==> src/rtl/uart_rx_deser_fifo.sv <==
// UART receive deserializer: assembles 5..MAX_WIDTH-bit words LSB/MSB first
// and queues completed words in a small FIFO with a sticky overrun flag.
module uart_rx_deser_fifo #(
  parameter int MAX_WIDTH  = 9,
  parameter int FIFO_DEPTH = 4
) (
  input  logic                          CLK,
  input  logic                          RST,
  input  logic                          Frame_Start,
  input  logic                          Deser_En,
  input  logic                          Sampled_Bit,
  input  logic [3:0]                    Data_Len,
  input  logic                          Msb_First,
  input  logic                          Rd_En,
  input  logic                          Clr_Overrun,
  output logic [MAX_WIDTH-1:0]          P_DATA,
  output logic                          Data_Valid,
  output logic                          Word_Done,
  output logic                          Overrun,
  output logic [$clog2(FIFO_DEPTH):0]   Fifo_Count
);

  localparam int AW = $clog2(FIFO_DEPTH);
  localparam int CW = AW + 1;
  localparam int IW = $clog2(MAX_WIDTH);

  logic [3:0]           len;
  logic [3:0]           len_in;
  logic [3:0]           cnt;
  logic                 msb;
  logic                 armed;
  logic [MAX_WIDTH-1:0] sr;
  logic [MAX_WIDTH-1:0] sr_next;
  logic [IW-1:0]        idx;
  logic                 done;

  logic [MAX_WIDTH-1:0] mem [FIFO_DEPTH];
  logic [AW-1:0]        rd_ptr;
  logic [AW-1:0]        wr_ptr;
  logic [CW-1:0]        count;
  logic                 full;
  logic                 pop;
  logic                 wr;
  logic                 ovr_set;

  always_comb begin
    len_in = Data_Len;
    if (Data_Len < 4'd5)
      len_in = 4'd5;
    else if (Data_Len > 4'(MAX_WIDTH))
      len_in = 4'(MAX_WIDTH);
  end

  always_comb begin
    idx = msb ? IW'(len - 4'd1 - cnt) : IW'(cnt);
    sr_next = sr;
    sr_next[idx] = Sampled_Bit;
  end

  // Frame_Start has priority: a coincident bit is discarded.
  assign done = armed && Deser_En && !Frame_Start
             && (cnt == len - 4'd1);

  always_ff @(posedge CLK or negedge RST) begin
    if (!RST) begin
      len   <= 4'd8;
      msb   <= 1'b0;
      sr    <= '0;
      cnt   <= '0;
      armed <= 1'b0;
    end else if (Frame_Start) begin
      len   <= len_in;
      msb   <= Msb_First;
      sr    <= '0;
      cnt   <= '0;
      armed <= 1'b1;
    end else if (armed && Deser_En) begin
      sr  <= sr_next;
      cnt <= cnt + 4'd1;
      if (done)
        armed <= 1'b0;
    end
  end

  assign full    = (count == CW'(FIFO_DEPTH));
  assign pop     = Rd_En && (count != '0);
  assign wr      = done && (!full || pop);
  assign ovr_set = done && full && !pop;

  always_ff @(posedge CLK or negedge RST) begin
    if (!RST) begin
      for (int i = 0; i < FIFO_DEPTH; i++)
        mem[i] <= '0;
    end else if (wr) begin
      mem[wr_ptr] <= sr_next;
    end
  end

  always_ff @(posedge CLK or negedge RST) begin
    if (!RST) begin
      rd_ptr    <= '0;
      wr_ptr    <= '0;
      count     <= '0;
      Word_Done <= 1'b0;
      Overrun   <= 1'b0;
    end else begin
      if (wr)
        wr_ptr <= wr_ptr + AW'(1);
      if (pop)
        rd_ptr <= rd_ptr + AW'(1);
      count     <= count + CW'(wr) - CW'(pop);
      Word_Done <= done;
      if (ovr_set)
        Overrun <= 1'b1;
      else if (Clr_Overrun)
        Overrun <= 1'b0;
    end
  end

  assign Data_Valid = (count != '0);
  assign P_DATA     = Data_Valid ? mem[rd_ptr] : '0;
  assign Fifo_Count = count;

endmodule

==> config.mk <==
export PLATFORM = ihp-sg13g2
export DESIGN_NAME = uart_rx_deser_fifo
export DESIGN_NICKNAME = d
export VERILOG_FILES = /design/src/rtl/uart_rx_deser_fifo.sv
export SDC_FILE = /design/constraint.sdc
export NUM_CORES = 1
export LEC_CHECK = 0
export ABC_CLOCK_PERIOD_IN_PS = 2000
export BUFFER_PORTS_ARGS = -buffer_cell sg13g2_buf_1
export CAP_MARGIN = 0
export CORE_ASPECT_RATIO = 1.1
export CORE_MARGIN = 20
export CORE_UTILIZATION = 45
export DETAILED_ROUTE_END_ITERATION = 10
export PLACE_DENSITY = 0.64
export RECOVER_POWER = 100
export SLEW_MARGIN = 25
export SYNTH_ARGS = -nofsm -noshare
export SYNTH_HDL_FRONTEND = slang
export SYNTH_SLANG_ARGS = --single-unit
==> constraint.sdc <==
create_clock -name CLK -period 2 [get_ports CLK]
set_input_delay 0.4 -clock CLK [delete_from_list [all_inputs] [get_ports CLK]]
set_output_delay 0.4 -clock CLK [all_outputs]
set_load 0.02 [all_outputs]
==> ihp-sg13g2_excerpts/config.mk <==
# Some lines of ihp-sg13g2/config.mk
# A value set with ?= is a default, which the design's own settings replace.
export DONT_USE_CELLS += \
sg13g2_lgcp_1 \
sg13g2_sighold \
sg13g2_slgcp_1 \
sg13g2_dfrbp_2
export IO_PLACER_V ?= Metal2
export IO_PLACER_H ?= Metal3
export CORE_MARGIN ?= 17.5
export PLACE_DENSITY ?= 0.65
export MIN_ROUTING_LAYER    ?= Metal2
export MAX_ROUTING_LAYER    ?= Metal5
==> ihp-sg13g2_excerpts/tech.lef <==
# Some lines of ihp-sg13g2/lef/sg13g2_tech.lef
LAYER Metal2
  TYPE ROUTING ;
  DIRECTION VERTICAL ;
  PITCH 0.48 ;
  WIDTH 0.20 ;
END Metal2
LAYER Metal3
  TYPE ROUTING ;
  DIRECTION HORIZONTAL ;
  PITCH 0.42 ;
  WIDTH 0.20 ;
END Metal3
LAYER Metal4
  TYPE ROUTING ;
  DIRECTION VERTICAL ;
  PITCH 0.48 ;
  WIDTH 0.20 ;
END Metal4
LAYER Metal5
  TYPE ROUTING ;
  DIRECTION HORIZONTAL ;
  PITCH 0.42 ;
  WIDTH 0.20 ;
END Metal5
# Some lines of ihp-sg13g2/lef/sg13g2_stdcell.lef
SITE CoreSite
  CLASS CORE ;
  SIZE 0.48 BY 3.78 ;
END CoreSite
==> ihp-sg13g2_excerpts/setRC.tcl <==
# Some lines of ihp-sg13g2/setRC.tcl
# kohm/um and pF/um, for estimates until the routed wires are extracted.
set_layer_rc -layer Metal2 -resistance 2.53519E-03 -capacitance 1.69121E-04
set_layer_rc -layer Metal3 -resistance 1.54329E-03 -capacitance 1.82832E-04
set_layer_rc -layer Metal4 -resistance 6.31424E-04 -capacitance 1.66454E-04
set_layer_rc -layer Metal5 -resistance 6.84051E-04 -capacitance 8.57431E-05
set_wire_rc -signal -resistance 2.07259E-03 -capacitance 1.73072E-04
set_wire_rc -clock -resistance 2.48603E-03 -capacitance 1.44812E-04
==> ihp-sg13g2_excerpts/cells.lib <==
/* Excerpt of the cell library that the flow read, with its values unchanged. Cells: for some kinds
   of gate, the type with the most instances after synthesis. Some cells of the worst setup path
   after layout are included. Some of that path's arcs have their delay table, in full. Everything
   else is left out. */
/* ihp-sg13g2/lib/sg13g2_stdcell_typ_1p20V_25C.lib */
library (sg13g2_stdcell_typ_1p20V_25C) {
  delay_model : table_lookup;
  capacitive_load_unit (1,pf);
  leakage_power_unit : "1pW";
  time_unit : "1ns";
  voltage_unit : "1V";
  nom_temperature : 25;
  nom_voltage : 1.2;
  operating_conditions (sg13g2_stdcell_typ_1p20V_25C) {
    process : 1;
    temperature : 25;
    voltage : 1.2;
  }
  lu_table_template (TIMING_DELAY_7x7ds1) {
    variable_1 : input_net_transition;
    variable_2 : total_output_net_capacitance;
  }
  cell (sg13g2_buf_1) {
    area : 7.2576;
    pin (X) {
      direction : "output";
      function : "A";
      max_capacitance : 0.3;
      timing () {
        related_pin : "A";
        timing_sense : positive_unate;
        timing_type : combinational;
        cell_fall (TIMING_DELAY_7x7ds1) {
          index_1 ("0.0186, 0.0966, 0.174, 0.3294, 0.6408, 1.263, 2.5074");
          index_2 ("0.001, 0.0234, 0.039, 0.0648, 0.108, 0.18, 0.3");
          values ( \
            "0.0526983, 0.107891, 0.142774, 0.200168, 0.296146, 0.455843, 0.722237", \
            "0.0854813, 0.142136, 0.177085, 0.234525, 0.330515, 0.491617, 0.756459", \
            "0.105421, 0.163464, 0.198522, 0.256115, 0.352066, 0.511884, 0.778005", \
            "0.132725, 0.194589, 0.229552, 0.287209, 0.383192, 0.54323, 0.809102", \
            "0.16867, 0.237272, 0.27227, 0.32979, 0.425438, 0.585066, 0.851331", \
            "0.212305, 0.292907, 0.329177, 0.387075, 0.482603, 0.641712, 0.908017", \
            "0.262584, 0.362418, 0.402889, 0.463657, 0.559591, 0.719389, 0.985341" \
          );
        }
      }
    }
    pin (A) {
      direction : "input";
      capacitance : 0.00226339;
    }
  }
  cell (sg13g2_dfrbpq_1) {
    area : 48.9888;
    cell_leakage_power : 510.516;
    pin (Q) {
      direction : "output";
      function : "IQ";
      max_capacitance : 0.3;
      timing () {
        related_pin : "CLK";
        timing_sense : non_unate;
        timing_type : rising_edge;
        cell_fall (TIMING_DELAY_7x7ds1) {
          index_1 ("0.0186, 0.0966, 0.174, 0.3294, 0.6408, 1.263, 2.5074");
          index_2 ("0.001, 0.0234, 0.039, 0.0648, 0.108, 0.18, 0.3");
          values ( \
            "0.154285, 0.209118, 0.243731, 0.300859, 0.396453, 0.555453, 0.820278", \
            "0.191894, 0.246853, 0.281603, 0.338701, 0.434144, 0.593605, 0.857955", \
            "0.217177, 0.272107, 0.306819, 0.363899, 0.459339, 0.618299, 0.883161", \
            "0.253708, 0.308658, 0.343414, 0.400468, 0.495945, 0.654813, 0.919667", \
            "0.304544, 0.359502, 0.394272, 0.451322, 0.546755, 0.705678, 0.97054", \
            "0.373717, 0.428682, 0.463415, 0.520528, 0.615938, 0.774976, 1.03977", \
            "0.460282, 0.51517, 0.549932, 0.607023, 0.702482, 0.861511, 1.12629" \
          );
        }
      }
    }
    pin (CLK) {
      direction : "input";
      capacitance : 0.00276968;
    }
    pin (D) {
      direction : "input";
      capacitance : 0.00141962;
    }
    pin (RESET_B) {
      direction : "input";
      capacitance : 0.00508666;
    }
    ff (IQ,IQN) {
      clear : "RESET_B'";
      clocked_on : "CLK";
      next_state : "D";
    }
  }
  cell (sg13g2_nand2_1) {
    area : 7.2576;
    cell_leakage_power : 81.2456;
    pin (Y) {
      direction : "output";
      function : "!(A*B)";
      max_capacitance : 0.3;
    }
    pin (A) {
      direction : "input";
      capacitance : 0.00288593;
    }
    pin (B) {
      direction : "input";
      capacitance : 0.00297812;
    }
  }
  cell (sg13g2_nor2_1) {
    area : 7.2576;
    cell_leakage_power : 82.9235;
    pin (Y) {
      direction : "output";
      function : "!(A+B)";
      max_capacitance : 0.3;
    }
    pin (A) {
      direction : "input";
      capacitance : 0.00304068;
    }
    pin (B) {
      direction : "input";
      capacitance : 0.00291906;
    }
  }
  cell (sg13g2_nor3_1) {
    area : 9.072;
    pin (Y) {
      direction : "output";
      function : "!(A+B+C)";
      max_capacitance : 0.3;
      timing () {
        related_pin : "A";
        timing_sense : negative_unate;
        timing_type : combinational;
        cell_rise (TIMING_DELAY_7x7ds1) {
          index_1 ("0.0186, 0.0966, 0.174, 0.3294, 0.6408, 1.263, 2.5074");
          index_2 ("0.001, 0.0234, 0.039, 0.0648, 0.108, 0.18, 0.3");
          values ( \
            "0.0767666, 0.275602, 0.412142, 0.637529, 1.01487, 1.64369, 2.69153", \
            "0.10234, 0.302984, 0.439952, 0.666129, 1.04405, 1.67329, 2.72087", \
            "0.117871, 0.324683, 0.461865, 0.68812, 1.06613, 1.6956, 2.74491", \
            "0.138629, 0.36402, 0.503558, 0.730314, 1.10864, 1.73853, 2.78774", \
            "0.162883, 0.429912, 0.579687, 0.813857, 1.19485, 1.82446, 2.87327", \
            "0.189889, 0.530382, 0.701577, 0.958264, 1.3575, 1.99605, 3.04455", \
            "0.23146, 0.67351, 0.885641, 1.18532, 1.63072, 2.31122, 3.38852" \
          );
        }
      }
    }
    pin (A) {
      direction : "input";
      capacitance : 0.00301098;
    }
    pin (B) {
      direction : "input";
      capacitance : 0.00302226;
    }
    pin (C) {
      direction : "input";
      capacitance : 0.00289876;
    }
  }
  cell (sg13g2_o21ai_1) {
    area : 9.072;
    cell_leakage_power : 126.64;
    pin (Y) {
      direction : "output";
      function : "!((A1+A2)*B1)";
      max_capacitance : 0.3;
    }
    pin (A1) {
      direction : "input";
      capacitance : 0.00337155;
    }
    pin (A2) {
      direction : "input";
      capacitance : 0.0033406;
    }
    pin (B1) {
      direction : "input";
      capacitance : 0.00320963;
    }
  }
}
==> The excerpt's cells in the synthesized netlist <==
{ "synth_cell_usage": {"columns": ["cell_type", "count", "total_area_um2"], "rows": [
  ["dfrbpq_1", 64, 3135.3],
  ["o21ai_1", 45, 408.2],
  ["nand2_1", 37, 268.5],
  ["nor2_1", 24, 174.2],
  ["buf_1", 21, 152.4],
  ["nor3_1", 11, 99.8],
  ["types not in the excerpt (28)", 210, 2686.9],
  ["total", 412, 6925.3]
]} }

==> Cell delays on the worst setup path of the routed design <==
Extracted parasitics: loads include the wires, and delays are computed at the effective capacitance, not at the whole load.
{ "layout_path_start": {"kind": "register -> register", "launch_clock_arrival_ns": 0.3220} }
{ "layout_path_arcs": {"columns": ["cell_type", "pins", "edges", "wire_delay_in_ns", "in_slew_ns", "load_cap_pF", "cell_delay_ns"], "rows": [
  ["dfrbpq_1", "CLK to Q", "rise to fall", 0.0000, 0.0320, 0.0334, 0.2374],
  ["nor3_1", "A to Y", "fall to rise", 0.0006, 0.1078, 0.0107, 0.1921],
  ["xnor2_1", "B to Y", "rise to rise", 0.0001, 0.1726, 0.0217, 0.2381],
  ["nand4_1", "B to Y", "rise to fall", 0.0001, 0.2182, 0.0116, 0.2201],
  ["buf_1", "A to X", "fall to fall", 0.0001, 0.1754, 0.0318, 0.1823],
  ["nor4_1", "C to Y", "fall to rise", 0.0005, 0.1054, 0.0098, 0.2289],
  ["buf_8", "A to X", "rise to rise", 0.0001, 0.2188, 0.0559, 0.1508],
  ["buf_2", "A to X", "rise to rise", 0.0015, 0.0472, 0.0606, 0.1592],
  ["nor2_1", "B to Y", "rise to fall", 0.0007, 0.1297, 0.0060, 0.0675],
  ["a21oi_2", "B1 to Y", "fall to rise", 0.0000, 0.0449, 0.0036, 0.0568]
]} }
{ "layout_capture": {"arrival_ns": 2.0592, "t_required_ns": 2.2042, "slack_ns": 0.1450} }

==> metrics <==
run status=finished, violations left; failing checks=max-fanout violations; cell accounting for the most synthesized area=dfrbpq_1; pin count of the biggest net entering global routing=17; final hold violation count=0; IR drop worst, VDD=around 7 mV; number of synthesis warnings=1; cells after synthesis=between 400 and 500; Syn Area/Cell=about 17 um2; CP Data Arrival Time=slightly above 2 ns; total gr overflow=0; Yosys top cell area share=45.3%; sequential fraction of the synthesis area=about 45%; Worst setup SP type=flip-flop; antenna cells=0; period utilization=92.8%; max-fanout violation count=1; max-slew violation count=0; Initial Util=around 47%; Vias=between 3000 and 4000; Die Area=approximately 0.027 mm2; switch share=a little over a fifth; Die Wd=~160 um; Synthesized Nets=about 420; CTS buffer count=17; main flop type after synthesis=dfrbpq_1; Clock Tree Root=buf_4; crit path max fanout=8; post-CTS setup buffers=0; worst slew margin relative to its limit=86.2%; Hold WS=approximately 0.23 ns; layout cell share with drive strength beyond 1=between 7 and 8%; critical path endpoint category=flip-flop; HP Class=in2reg; post_cts resized=0; Mapped Area=0.00693 mm2; DRT antenna net count=0; Cell Int Power=between 2 and 3 mW; Num Clock Sinks=64; Iteration-0 DRC Markers=about 200; Clk network pwr share=approximately a quarter; critical path class=reg2reg; min Tclk post-route=1.86 ns; switching power=between 0.8 and 0.9 mW; Req. time, crit path=2.20 ns; sequential share of power=about 55%; DP HPWL=9500 um; Final nets=roughly 480; Achievable Freq=539 MHz; std cell rows=33; unrepaired setup endpoints after global routing=false; first-pass GRT wire length=approximately 20000 um; DIE HEIGHT=about 170 um; #FFs+latches synth=64; number of fill cells=852; wire per inst=roughly 26 um; number of global-route vias before repair=between 3000 and 4000; num ports=27; Lkg Pwr=around 490 nW; Synth area leaders=dfrbpq_1, o21ai_1, mux2_1; Via density=a little under 7; RD Place Congestion=0.469; Post-CTS Hold Buffers=0; TNS Setup=0 ns; worst slew pin tran=0.346 ns; All-Layer GR Usage=roughly 6.4%; CTS tree=built; Clock Latency Late Sink=0.32 ns; Worst Skew=~0.0049 ns; max cap viols=0; DR pass1 iterations=4; Clock Pin Slew Worst Setup and Hold Paths=about 0.030 ns; Setup violations, final=0; n_taps=0; # port buffers=26; initial antenna violation count=0; H-Tree Depth=4; core area=between 0.01 and 0.015 mm2; synthesis-to-layout area growth=8.41%; final wirelength=12200 um; Power Density=around 510 mW/mm2; combinational cell fraction of total power=around a fifth; # DRC=0; Unique masters post-synth=34; clk buf depth=2
==> per-layer routing <==
layer,wire length (um),GRT usage [%],vias up
Metal1,-,-,1609
Metal2,6080,16.1,1474
Metal3,5490,10.2,112
Metal4,610,0,2
Metal5,7,0,-
==> sequential cells by signal (all words and copies together), names as in the netlist <==
| name | cells |
|---|---|
| Overrun | 1 |
| rd_ptr | 2 |
| armed | 1 |
| cnt | 4 |
| Fifo_Count | 3 |
| sr | 9 |
| mem | 36 |
| Word_Done | 1 |
| len | 4 |
| wr_ptr | 2 |
| msb | 1 |
==> power by group through the flow <==
stage	combinational, mW	sequential [mW]	clock, mW
global route	0.866	2.11	1.02
floorplan	0.670	2.06	0
global placement	0.796	2.10	0
finish	0.790	2.09	0.947
CTS	0.804	2.09	0.970
detailed placement	0.802	2.11	0
==> placed cells by master (no fill, tap or decap), types with 6 or more instances in the layout <==
master / n
a21o_1: 10
a21oi_1: 23
a221oi_1: 8
a22oi_1: 6
and2_1: 13
buf_1: 64
buf_8: 17
dfrbpq_1: 64
inv_1: 16
mux2_1: 22
mux4_1: 9
nand2_1: 37
nand2b_1: 16
nand3_1: 8
nand4_1: 9
nor2_1: 26
nor2b_1: 8
nor3_1: 11
o21ai_1: 45
or2_1: 6
xnor2_1: 11
==> cells in the mapped netlist, drive strengths merged, types with 6 or more instances <==
master,count
a21o,10
dfrbpq,64
a22oi,6
nor3,11
buf,33
nor4,6
a221oi,8
nand3,8
o21ai,45
nor2,28
a21oi,28
and2,13
nand4,9
inv,17
mux2,26
nand2b,16
mux4,9
nor2b,8
nand2,37
xnor2,11
or2,6
==> cells by family after synthesis <==
group | share of synthesized area [%]
multiplexers | 11.9
XOR/XNOR | 2.72
buffers and inverters | 5.87
AND/OR/NAND/NOR | 19.9
flip-flops | 45.3
AO/OA/AOI/OAI | 14.4
==> path summary, 6_finish.rpt <==
| kind | startpoint | endpoint | slack (ns) | cells past startpoint |
|---|---|---|---|---|
| worst max-delay path | len[1] | mem[14] | 0.14 | 9 |
| worst min-delay path | Msb_First | msb | 0.23 | 3 |
| worst max register to register | len[1] | mem[14] | 0.14 | 9 |
| worst min register to register | mem[34] | mem[34] | 0.29 | 2 |
| max in group asynchronous | RST | mem[4] | 1.02 | 3 |
| min in group asynchronous | RST | sr[4] | 0.43 | 1 |
==> through the flow <==
step                setup slack, ns  instance area [um2]  total power, mW  std cells  util, %
finish                        0.145                 7510             3.83        464     51.0
global route                 0.0366                 7510             3.99        464     51.0
CTS                           0.177                 7540             3.87        464     51.2
detailed placement            0.190                 7150             2.91        447     48.5
global placement              0.194                 7150             2.90        447     48.5
floorplan                     0.418                 6930             2.73        412        -
==> area by class of cell <==
| type | instances | area [um2] | area share (%) |
|---|---|---|---|
| clock buffers | 17 | 392 | 5.22 |
| inverters | 17 | 94.3 | 1.26 |
| multi-input cells | 298 | 3370 | 44.8 |
| flip-flops and latches | 64 | 3140 | 41.8 |
| repair buffers | 68 | 521 | 6.94 |
==> critical path: stages, from the launching register on <==
cell,delay (ns)
dfrbpq_1,0.24
nor3_1,0.19
xnor2_1,0.24
nand4_1,0.22
buf_1,0.18
nor4_1,0.23
buf_8,0.15
buf_2,0.16
nor2_1,0.07
a21oi_2,0.06
No activity file was read; power rests on OpenSTA's default activity.
